**config.mk**
```make
export PLATFORM = ihp-sg13g2
export DESIGN_NAME = elm_neuron_mac
export DESIGN_NICKNAME = d
export VERILOG_FILES = /design/src/rtl/elm_neuron_mac_pkg.sv /design/src/rtl/elm_sat_shift.sv /design/src/rtl/elm_neuron_mac.sv
export SDC_FILE = /design/constraint.sdc
export NUM_CORES = 1
export LEC_CHECK = 0
export ABC_AREA = 0
export BUFFER_PORTS_ARGS = -buffer_cell sg13g2_buf_2
export CAP_MARGIN = 15
export CORE_UTILIZATION = 40
export CTS_BUF_LIST = sg13g2_buf_4
export CTS_CLUSTER_DIAMETER = 150
export DETAILED_ROUTE_END_ITERATION = 10
export GPL_TIMING_DRIVEN = 1
export SYNTH_ARGS = -nofsm -noshare
export SYNTH_HDL_FRONTEND = slang
export SYNTH_SLANG_ARGS = --single-unit
```
**constraint.sdc**
```tcl
create_clock -name clk -period 5 [get_ports clk]
set_input_delay 0.5 -clock clk [delete_from_list [all_inputs] [get_ports clk]]
set_output_delay 0.5 -clock clk [all_outputs]
set_load 0.03 [all_outputs]
```
**src/rtl/elm_neuron_mac_pkg.sv**
```systemverilog
// elm_neuron_mac shared definitions:
// activation codes and saturation bound helpers.
package elm_neuron_mac_pkg;

  localparam int ACT_LINEAR = 0;
  localparam int ACT_RELU   = 1;

  // largest signed value of a w-bit field, low w bits valid
  function automatic logic [63:0] sat_max(input int w);
    return (64'd1 << (w - 1)) - 64'd1;
  endfunction

  // smallest signed value of a w-bit field, low w bits valid
  function automatic logic [63:0] sat_min(input int w);
    return ~64'd0 << (w - 1);
  endfunction

endpackage

```
**src/rtl/elm_sat_shift.sv**
```systemverilog
// elm_sat_shift: arithmetic right shift of a signed
// value, then saturating narrow to OUT_W bits.
module elm_sat_shift
  import elm_neuron_mac_pkg::*;
#(
  parameter int IN_W  = 33,
  parameter int OUT_W = 32,
  parameter int SHIFT = 0
) (
  input  logic [IN_W-1:0]  din,
  output logic [OUT_W-1:0] dout
);

  logic [IN_W-1:0]     sh;
  logic [IN_W-OUT_W:0] hi;
  logic                ovf;

  // clamp when dropped upper bits are not pure sign
  always_comb begin
    sh   = IN_W'($signed(din) >>> SHIFT);
    hi   = sh[IN_W-1:OUT_W-1];
    ovf  = (|hi) && !(&hi);
    dout = sh[OUT_W-1:0];
    if (ovf) begin
      dout = sh[IN_W-1] ? OUT_W'(sat_min(OUT_W))
                        : OUT_W'(sat_max(OUT_W));
    end
  end

endmodule

```
**src/rtl/elm_neuron_mac.sv**
```systemverilog
// elm_neuron_mac: one hidden-layer neuron, serial
// multiply-accumulate, bias, activation.
module elm_neuron_mac
  import elm_neuron_mac_pkg::*;
#(
  parameter int layerNo      = 1,
  parameter int neuronNo     = 0,
  parameter int numWeight    = 784,
  parameter int addressWidth = 10,
  parameter int dataWidth    = 16,
  parameter int fracBits     = 12,
  parameter int actType      = 1
) (
  input  logic                  clk,
  input  logic                  rst,
  input  logic [dataWidth-1:0]  in_data,
  input  logic                  in_valid,
  input  logic [dataWidth-1:0]  bias,
  output logic                  w_ren,
  output logic [addressWidth:0] w_raddr,
  input  logic [dataWidth-1:0]  w_rdata,
  output logic [dataWidth-1:0]  out_data,
  output logic                  out_valid
);

  localparam int AW = 2 * dataWidth;
  localparam int CW = addressWidth + 1;
  localparam int DW = dataWidth;
  localparam logic [CW-1:0] LAST = CW'(numWeight - 1);

  if (numWeight < 1 || numWeight > (1 << addressWidth) ||
      fracBits >= dataWidth || layerNo < 0 ||
      neuronNo < 0) begin : g_bad_param
    $error("elm_neuron_mac: bad parameter set");
  end

  logic [CW-1:0] cnt_q, cnt_d;
  logic [DW-1:0] x_q, x_d;
  logic          v1_q, v1_d, f1_q, f1_d, l1_q, l1_d;
  logic [AW-1:0] prod_q, prod_d;
  logic          v2_q, v2_d, f2_q, f2_d, l2_q, l2_d;
  logic [AW-1:0] acc_q, acc_d;
  logic          v3_q, v3_d, l3_q, l3_d;
  logic [DW-1:0] out_q, out_d;
  logic          ov_q, ov_d;

  logic signed [AW-1:0] xe, we;
  logic [AW:0]   acc_sum, bias_ext, bias_sum;
  logic [AW-1:0] acc_sat, biased;
  logic [DW-1:0] narrowed;

  assign w_ren     = in_valid;
  assign w_raddr   = cnt_q;
  assign out_data  = out_q;
  assign out_valid = ov_q;

  // bias add saturated to accumulator width
  elm_sat_shift #(
    .IN_W (AW + 1),
    .OUT_W(AW),
    .SHIFT(0)
  ) u_bsat (
    .din (bias_sum),
    .dout(biased)
  );

  // drop fraction of the product format, clamp to output
  elm_sat_shift #(
    .IN_W (AW),
    .OUT_W(DW),
    .SHIFT(fracBits)
  ) u_osat (
    .din (biased),
    .dout(narrowed)
  );

  // next-state for counter, tag pipe, accumulator, output
  always_comb begin
    cnt_d = cnt_q;
    if (in_valid) begin
      cnt_d = (cnt_q == LAST) ? '0 : cnt_q + 1'b1;
    end

    v1_d = in_valid;
    x_d  = in_valid ? in_data : x_q;
    f1_d = in_valid ? (cnt_q == '0) : f1_q;
    l1_d = in_valid ? (cnt_q == LAST) : l1_q;

    xe     = {{DW{x_q[DW-1]}}, x_q};
    we     = {{DW{w_rdata[DW-1]}}, w_rdata};
    v2_d   = v1_q;
    prod_d = v1_q ? AW'(xe * we) : prod_q;
    f2_d   = v1_q ? f1_q : f2_q;
    l2_d   = v1_q ? l1_q : l2_q;

    acc_sum = {acc_q[AW-1], acc_q} +
              {prod_q[AW-1], prod_q};
    acc_sat = acc_sum[AW-1:0];
    if (acc_sum[AW] != acc_sum[AW-1]) begin
      acc_sat = acc_sum[AW] ? AW'(sat_min(AW))
                            : AW'(sat_max(AW));
    end
    v3_d  = v2_q;
    l3_d  = v2_q ? l2_q : l3_q;
    acc_d = acc_q;
    if (v2_q) acc_d = f2_q ? prod_q : acc_sat;

    bias_ext = {{(AW + 1 - DW){bias[DW-1]}}, bias};
    bias_sum = {acc_q[AW-1], acc_q} +
               (bias_ext << fracBits);
    out_d = out_q;
    ov_d  = 1'b0;
    if (v3_q && l3_q) begin
      ov_d  = 1'b1;
      out_d = narrowed;
      if (actType == ACT_RELU && narrowed[DW-1]) begin
        out_d = '0;
      end
    end
  end

  // state registers with synchronous reset
  always_ff @(posedge clk) begin
    if (rst) begin
      cnt_q  <= '0;
      x_q    <= '0;
      v1_q   <= 1'b0;
      f1_q   <= 1'b0;
      l1_q   <= 1'b0;
      prod_q <= '0;
      v2_q   <= 1'b0;
      f2_q   <= 1'b0;
      l2_q   <= 1'b0;
      acc_q  <= '0;
      v3_q   <= 1'b0;
      l3_q   <= 1'b0;
      out_q  <= '0;
      ov_q   <= 1'b0;
    end else begin
      cnt_q  <= cnt_d;
      x_q    <= x_d;
      v1_q   <= v1_d;
      f1_q   <= f1_d;
      l1_q   <= l1_d;
      prod_q <= prod_d;
      v2_q   <= v2_d;
      f2_q   <= f2_d;
      l2_q   <= l2_d;
      acc_q  <= acc_d;
      v3_q   <= v3_d;
      l3_q   <= l3_d;
      out_q  <= out_d;
      ov_q   <= ov_d;
    end
  end

endmodule

```
==> impl_metrics.json, run 1 <==
{
  "p_seq_share_pct": 30.5,
  "syn-instance-count": 3310,
  "wl_metal4_mm": 2.68,
  "initial_core_util_pct": 40.6,
  "vias_per_cell": 5.95,
  "ys_ff_latch": 115,
  "cap_viol_max_count": 0,
  "die_x_um": 341,
  "metal3_length_mm": 35.2,
  "netlist_area_um2": 37500,
  "dieHeight_um": 341,
  "crit_family": "compound AO/OA/AOI/OAI gates",
  "antenna_left": 0,
  "grt_max_degree": 17,
  "io_pins": 80,
  "period_share_pct": 91.6,
  "crit_arrival_ps": 4900,
  "wl_per_cell_um": 21.7,
  "hpwl_mm": 62.1,
  "wl_mm": 75.3,
  "setup_tns_ps": 0,
  "max_freq_mhz": 218,
  "power_switching_share_pct": 40.0,
  "power.internal_w": 0.00285,
  "ir_worst_vdd_mv": 2.84,
  "drc": 0,
  "crit_path_top_delay_cell": "a221oi_1",
  "start_kind": "flip-flop",
  "setup_viol_count_final": 0,
  "cts_tree": "done",
  "core_um2": 92500,
  "worst_pin_slew_ps": 477,
  "nFillCells": 6143,
  "finalCriticalPeriod_ps": 4580,
  "seq_area_frac_synth_pct": 15.0,
  "syn_avg_cell_area_um2": 11.3,
  "finClkSkew_ps": 22.8,
  "max_slew_margin_pct": 81.0,
  "p_per_area_nw_per_um2": 124,
  "cts_hold_buffers": 0,
  "antenna_found_initial": 0,
  "cts_buffers": 49,
  "core.rowCount": 80,
  "cts_num_sinks": 115,
  "power_frac_clock_pct": 13.9,
  "critPathBufInv": 4,
  "clockBufferDepth": 3,
  "ys_dominant_reg_cell": "dfrbpq_1",
  "violations": "max-fanout violations",
  "nWellTaps": 0,
  "diodes": 0,
  "synth_cell_types": 36,
  "cp-end-kind": "flip-flop",
  "overflow": 0,
  "syn2layout_area_growth_pct": 2.39,
  "critical_path_class": "reg2reg",
  "route.vias.total": 20700,
  "nNetsFinal": 3515,
  "final-max-slew-violation-count": 0,
  "multi_input_area_um2": 28200,
  "drv_fanout": 1,
  "htreeDepth": 5,
  "die-area_um2": 117000,
  "hold_violations": 0,
  "drt_iter0_markers": 984,
  "crit_path_frequent_cell": "o21ai_1",
  "insertion_delay_ps": 450,
  "layout-drive-gt1-share_pct": 4.52,
  "p_comb_share_pct": 55.6,
  "p_switching_w": 0.00190,
  "clkTransAtPathRegs_ps": 50,
  "worstPathMaxFanout": 8,
  "grt_use_total_pct": 8.43,
  "cts_root_buf": "buf_4",
  "cpPeakStageDelay_ps": 230,
  "place_inst": 3390,
  "final_cells": 3475,
  "power_leakage_nw": 3470,
  "gp_congestion": 0.461,
  "drt_first_pass_iters": 5,
  "required_ps": 5320,
  "grt_pass1_vias": 20300,
  "regArea_um2": 5640,
  "wirelength_metal2_mm": 37.4,
  "timing.hold.ws_ps": 220,
  "hp-class": "in2reg",
  "ys_warn_count": 1,
  "io_buffer_count": 78,
  "status": "complete, but fails checks",
  "grt_pass1_wl_mm": 121
}
## final timing paths
kind | from | endpoint | slack, ps | cells past startpoint
worst min-delay path | in_data[9] | x_q[9] | 220 | 3
worst max-delay path | x_q[2] | prod_q[28] | 420 | 31
worst max register to register | x_q[2] | prod_q[28] | 420 | 31
worst min register to register | out_data[4] | out_data[4] | 300 | 2
## final cells by class
class	instances	area share [%]
Clock buffer	49	1.85
Clock inverter	13	0.184
Inverter	81	1.15
Multi-Input combinational cell	2774	73.3
Sequential cell	115	14.7
Tie cell	116	2.19
Timing Repair Buffer	327	6.65
## per-stage QoR
| stage | worst slack [ps] | instance area, um2 | util (%) | power (W) |
|---|---|---|---|---|
| 2_1_floorplan | 856 | 38400 | - | 0.00365 |
| 3_3_place_gp | 162 | 37400 | 40.5 | 0.00399 |
| 3_5_place_dp | 88.1 | 37400 | 40.5 | 0.00402 |
| 4_1_cts | 224 | 38200 | 41.3 | 0.00470 |
| 5_1_grt | -26.7 | 38400 | 41.6 | 0.00517 |
| 6_report | 419 | 38400 | 41.6 | 0.00476 |
## placed cells by master (no fill, tap or decap), types with 12 or more instances in the layout
master | netlist | final
nand2_1 | 511 | 511
xnor2_1 | 458 | 458
o21ai_1 | 345 | 345
nor2_1 | 316 | 316
a21oi_1 | 238 | 237
buf_1 | 232 | 234
xor2_1 | 154 | 154
tiehi | 1 | 115
dfrbpq_1 | 115 | 113
and2_1 | 105 | 105
inv_1 | 81 | 94
buf_2 | 51 | 92
nand2b_1 | 83 | 83
a22oi_1 | 82 | 82
a21o_1 | 79 | 79
or2_1 | 78 | 78
nor3_1 | 50 | 50
nor2b_1 | 51 | 50
nand3_1 | 49 | 49
buf_4 | 25 | 49
nand4_1 | 43 | 43
a221oi_1 | 36 | 36
mux2_1 | 26 | 26
nor4_1 | 18 | 18
and3_1 | 16 | 16
or3_1 | 12 | 12
## what timing repair did
action                                  CTS  global route
setup buffers                             0            23
hold endpoints to repair                  0             0
resized for setup                         0             6
endpoints found under the setup margin    0             6
## flip-flops by register name (all words and copies together), names as in the netlist
register / flops
acc_q: 32
prod_q: 32
x_q: 16
out_data: 15
w_raddr: 11
f1_q: 1
f2_q: 1
l1_q: 1
l2_q: 1
l3_q: 1
out_valid: 1
v1_q: 1
v2_q: 1
v3_q: 1
## synthesized netlist by cell type (27+ instances only)
library cell  count  area, um2
nand2_1         511       3710
xnor2_1         458       6650
o21ai_1         345       3130
nor2_1          316       2290
a21oi_1         238       2160
buf_1           232       1680
xor2_1          154       2240
dfrbpq_1        115       5630
and2_1          105        953
nand2b_1         83        753
a22oi_1          82        890
inv_1            81        441
a21o_1           79       1000
or2_1            78        708
buf_2            51        463
nor2b_1          51        463
nor3_1           50        454
nand3_1          49        445
nand4_1          43        468
a221oi_1         36        523
buf_8            27        637
## cells by family after synthesis
kind of cell           count (synthesis)  share of synthesized area, %
multiplexers                          26                          1.26
buffers and inverters                419                          9.92
AO/OA/AOI/OAI                        781                          20.6
AND/OR/NAND/NOR                     1355                          29.5
XOR/XNOR                             612                          23.7
flip-flops                           115                          15.0
other                                  2                        0.0387
## power by group through the flow
stage               clock, W  combinational [W]  sequential (W)
CTS                 0.000678            0.00257         0.00145
global placement           0            0.00253         0.00146
global route        0.000735            0.00297         0.00146
floorplan                  0            0.00227         0.00138
detailed placement         0            0.00256         0.00147
finish              0.000662            0.00265         0.00145
## per-layer routing
metal,vias up,part of all wire [%],track usage [%]
Metal4,13,3.6,0.167
Metal1,11100,-,-
Metal2,9108,50,19.4
Metal5,-,0.14,0
Metal3,422,47,14.6
## tightest hold or removal path, stage by stage
cell and delay [ps]:
buf_2 60, nand2_1 30, a21oi_1 50
Power figures use the tool's default switching activity.
==> inputs of run 2 (changes only) <==
CORE_UTILIZATION = 60   (was 40)
PLACE_DENSITY = 0.77   (was default)
==> run 2 against run 1 <==
Effect of this change:
- critical path depth is 3 lower
- the flow still finishes with violations (max-fanout violations)
- sequential power barely moved
- power grew 1.1%
- clock power grew 2%
- via count rose by 5.8%
- non-clock buffer count decreased by 9
- global-route usage grew 4.0 points
- largest power group unchanged
==> impl_metrics.json, run 2 (synthesis results as in run 1) <==
{
  "p_comb_share_pct": 55.9,
  "worst_pin_slew_ps": 460,
  "start_kind": "flip-flop",
  "layout-drive-gt1-share_pct": 4.73,
  "period_share_pct": 91.5,
  "cap_viol_max_count": 0,
  "clockBufferDepth": 3,
  "setup_slack_ps": 424,
  "cts_hold_buffers": 0,
  "drt_iter0_markers": 1660,
  "drc": 0,
  "hp-class": "in2reg",
  "crit_path_top_delay_cell": "dfrbpq_1",
  "grt_use_total_pct": 12.4,
  "final_common_cell": "nand2_1",
  "cts_buffers": 49,
  "drt_first_pass_iters": 5,
  "cp-end-kind": "flip-flop",
  "p_per_area_nw_per_um2": 125,
  "pre_cts_ws_ps": 174,
  "p_switching_w": 0.00197,
  "core.rowCount": 65,
  "power_switching_share_pct": 41.0,
  "io_buffer_count": 78,
  "nWellTaps": 0,
  "cp.depth": 28,
  "reg.largest.list": "acc_q (32), prod_q (32), x_q (16)",
  "status": "complete, but fails checks",
  "cts_tree": "done",
  "htreeDepth": 5,
  "grt_pass1_wl_mm": 125,
  "dieHeight_um": 285,
  "vias_per_cell": 6.31,
  "clkTransAtPathRegs_ps": 60,
  "drv_fanout": 1,
  "power.internal_w": 0.00284,
  "cpPeakStageDelay_ps": 310,
  "antenna_found_initial": 0,
  "power_frac_clock_pct": 14.0,
  "power_leakage_nw": 1580,
  "cts_num_sinks": 115,
  "final_cell_mix": "509 x nand2_1, 458 x xnor2_1, 345 x o21ai_1, 316 x nor2_1, 236 x a21oi_1",
  "place_area_um2": 37400,
  "hold_violations": 0,
  "max_freq_mhz": 219,
  "required_ps": 5270,
  "overflow": 0,
  "initial_core_util_pct": 61.2,
  "final-max-slew-violation-count": 0,
  "ir_worst_vdd_mv": 4.59,
  "violations": "max-fanout violations",
  "syn2layout_area_growth_pct": 2.32,
  "max_slew_margin_pct": 81.7,
  "cts_root_buf": "buf_4",
  "p_seq_share_pct": 30.1,
  "gp_congestion": 0.498,
  "diodes": 0,
  "die-area_um2": 81300,
  "route.vias.total": 21900,
  "timing.hold.ws_ps": 260,
  "insertion_delay_ps": 410,
  "wl_mm": 78.5,
  "critical_path_class": "reg2reg",
  "whs_path_depth": 3,
  "grt_pass1_vias": 20100,
  "setup_viol_count_final": 0,
  "final_cell_area_um2": 38400,
  "finClkSkew_ps": 24.2,
  "grt_max_degree": 17,
  "rr_worst_depth": 28,
  "crit_arrival_ps": 4850,
  "totalPowerFinal_w": 0.00481,
  "finalCriticalPeriod_ps": 4580,
  "io_pins": 80,
  "crit_family": "compound AO/OA/AOI/OAI gates",
  "die_x_um": 285,
  "hpwl_mm": 64.5,
  "antenna_left": 0,
  "wl_per_cell_um": 22.7,
  "core_um2": 61300,
  "worstPathMaxFanout": 6,
  "nNetsFinal": 3506,
  "crit_path_frequent_cell": "o21ai_1",
  "critPathBufInv": 1
}
[run 2: cell types whose count changed in the layout (fill, tap and decap cells not counted), moves of 2 or more]
cell	delta
nand2_2	+2
nand2_1	-2
buf_1	-13
buf_2	+3
[run 2: area by class of cell]
| cell class | count | area (um2) |
|---|---|---|
| clock buffer | 49 | 711 |
| clock inverter | 13 | 70.8 |
| fill | 3463 | 22900 |
| inverter | 81 | 441 |
| multi-input combinational | 2774 | 28200 |
| sequential | 115 | 5640 |
| tie | 116 | 842 |
| timing repair buffer | 318 | 2510 |
[run 2: timing repair]
action                     CTS  global route
setup buffers                0            24
resized for setup            0            13
setup endpoints to repair    0             5
[run 2: through the flow]
step | setup TNS [ps] | utilization (%) | std cells
after floorplan | 0 | - | 3424
after global placement | 0 | 60.9 | 3380
after detailed placement | 0 | 60.9 | 3380
after CTS | 0 | 62.2 | 3442
after global routing | -40.4 | 62.6 | 3466
final | 0 | 62.6 | 3466
[run 2: layer usage]
metal	wire length (um)	share of wire (%)	track usage, %	up-vias
Metal1	-	-	-	11100
Metal2	39900	51	31.2	9749
Metal3	33400	43	19.3	967
Metal4	5090	6.5	0.327	14
Metal5	91	0.12	0	-
[run 2: path summary, 6_finish.rpt]
check / start / endpoint / slack, ps
worst max register to register: x_q[2] / prod_q[31] / 420
worst max-delay path: x_q[2] / prod_q[31] / 420
worst min-delay path: in_data[4] / x_q[4] / 260
worst min register to register: out_data[3] / out_data[3] / 290
[run 2: tightest hold or removal path, stage by stage]
cell and delay, ps:
buf_2 60, nand2_1 30, a21oi_1 50
[run 2: power groups by stage]
stage               clock [W]  combinational [W]  sequential (W)
floorplan                   0            0.00227         0.00138
global placement            0            0.00249         0.00146
detailed placement          0            0.00259         0.00146
CTS                  0.000683            0.00260         0.00145
global route         0.000737            0.00296         0.00146
finish               0.000673            0.00269         0.00145
==> inputs of run 3 (changes only) <==
CTS_BUF_LIST = sg13g2_buf_2 sg13g2_buf_4 sg13g2_buf_8   (was sg13g2_buf_4)
==> run 3 against run 2 <==
Effect of this change:
- the run still ends with max-fanout violations unresolved
- utilization up 0.72 points
- global-route usage up 0.073 points
- die area unchanged
- register-to-register slack worse by 30 ps
- hold slack better by 30 ps
- critical path depth up 1
- clock skew down 8.3 ps
- clock-buffer cell count unchanged
- power up 9.3%
- clock power up 65%
- cell count about the same
- via count about the same
- largest power group unchanged
==> impl_metrics.json, run 3 (synthesis results as in run 1) <==
{
  "ir_worst_vdd_mv": 5.04,
  "max_freq_mhz": 217,
  "die_x_um": 285,
  "grt_pass1_wl_mm": 125,
  "cap_viol_max_count": 0,
  "violations": "max-fanout violations",
  "status": "complete, but fails checks",
  "required_ps": 5180,
  "antenna_left": 0,
  "worst_pin_slew_ps": 461,
  "clockBufferDepth": 3,
  "insertion_delay_ps": 320,
  "crit_path_frequent_cell": "xnor2_1",
  "rr_worst_depth": 29,
  "final-max-slew-violation-count": 0,
  "hpwl_mm": 64.5,
  "io_pins": 80,
  "cpPeakStageDelay_ps": 300,
  "final_common_cell": "nand2_1",
  "grt_use_total_pct": 12.5,
  "core.rowCount": 65,
  "htreeDepth": 5,
  "critPathBufInv": 3,
  "crit_family": "XOR/XNOR gates",
  "clkTransAtPathRegs_ps": 40,
  "cp-end-kind": "flip-flop",
  "r2r_end": "prod_q[31]",
  "overflow": 0,
  "hold_violations": 0,
  "worstPathMaxFanout": 7,
  "diodes": 0,
  "hp-class": "reg2reg",
  "whs_path_depth": 2,
  "finalCriticalPeriod_ps": 4600,
  "dieHeight_um": 285,
  "die-area_um2": 81300,
  "max_slew_margin_pct": 81.6,
  "nWellTaps": 0,
  "period_share_pct": 92.0,
  "power_leakage_nw": 1580,
  "io_buffer_count": 78,
  "route.vias.total": 21900,
  "syn2layout_area_growth_pct": 3.49,
  "initial_core_util_pct": 61.2,
  "critical_path_class": "reg2reg",
  "reg.largest.list": "acc_q (32), prod_q (32), x_q (16)",
  "drt_first_pass_iters": 5,
  "drc": 0,
  "cts_num_sinks": 115,
  "crit_path_top_delay_cell": "dfrbpq_1",
  "start_kind": "flip-flop",
  "grt_pass1_vias": 20100,
  "final_cell_area_um2": 38800,
  "r2r_slack_ps": 400,
  "grt_max_degree": 17,
  "min_delay_worst_endpoint": "out_data[3]",
  "nNetsFinal": 3505,
  "setup_tns_ps": 0,
  "cts_root_buf": "buf_8",
  "rr_startpoint": "x_q[2]",
  "antenna_found_initial": 0,
  "setup_viol_count_final": 0,
  "final_cell_mix": "509 x nand2_1, 458 x xnor2_1, 345 x o21ai_1, 316 x nor2_1, 236 x a21oi_1",
  "drt_iter0_markers": 1686,
  "p_per_area_nw_per_um2": 135,
  "place_area_um2": 37400,
  "vias_per_cell": 6.31,
  "finClkSkew_ps": 15.9,
  "drv_fanout": 1,
  "gp_congestion": 0.498,
  "timing.hold.ws_ps": 290,
  "cts_hold_buffers": 0,
  "hold_start": "out_data[3]",
  "core_um2": 61300,
  "layout-drive-gt1-share_pct": 4.79,
  "cts_tree": "done",
  "crit_arrival_ps": 4790,
  "cts_buffers": 49,
  "wl_per_cell_um": 22.7,
  "wl_mm": 78.8
}
## run 3: layer usage
metal,global-route usage (%),share of wire (%),routed length [um]
Metal3,19.5,43,33700
Metal2,31.2,50,39700
Metal5,0,0.038,30
Metal4,0.422,6.8,5330
## run 3: report_power, final
group | switching, W | total (W) | internal [W]
Clock | 0.000382 | 0.00111 | 0.000724
Combinational | 0.00158 | 0.00270 | 0.00112
Sequential | 0.0000926 | 0.00145 | 0.00136
## run 3: timing repair
action	in CTS	in global routing
endpoints found under the hold margin	0	0
endpoints found under the setup margin	0	5
gates resized for setup	0	14
setup buffers	0	23
## run 3: layout make-up
type,instances,area [um2]
clock buffers,49,1160
clock inverters,13,70.8
fillers,3421,22500
inverters,81,441
multi-input cells,2774,28200
flip-flops and latches,115,5640
tie cells,116,842
repair buffers,317,2510
## run 3: worst max path at each step
stage | start | end | slack [ps] | depth (start not counted)
detailed placement | w_rdata[1] | prod_q[31] | 170 | 29
global route | x_q[5] | prod_q[28] | -40 | 30
finish | x_q[2] | prod_q[31] | 400 | 29
global placement | w_rdata[2] | prod_q[31] | 320 | 27
CTS | x_q[7] | prod_q[30] | 320 | 30
floorplan | w_rdata[2] | prod_q[31] | 860 | 33
## run 3: worst register-to-register path, delay by kind of cell, from the launching register on
kind                      cells  stage delay (ps)
xor gates and xnor gates     10             1740
AOI/OAI and AO/OA            13             1630
buffers and inverters         3              500
DFF                           1              300
and+or+nand+nor               3              300
## run 3: metrics by stage
| step | setup slack [ps] | utilization, % | instances | total power (W) |
|---|---|---|---|---|
| final | 398 | 63.3 | 3465 | 0.00526 |
| after global routing | -37.5 | 63.3 | 3465 | 0.00560 |
| after CTS | 319 | 62.9 | 3442 | 0.00517 |
| after detailed placement | 174 | 60.9 | 3380 | 0.00406 |
| after global placement | 318 | 60.9 | 3380 | 0.00395 |
| after floorplan | 856 | - | 3424 | 0.00365 |
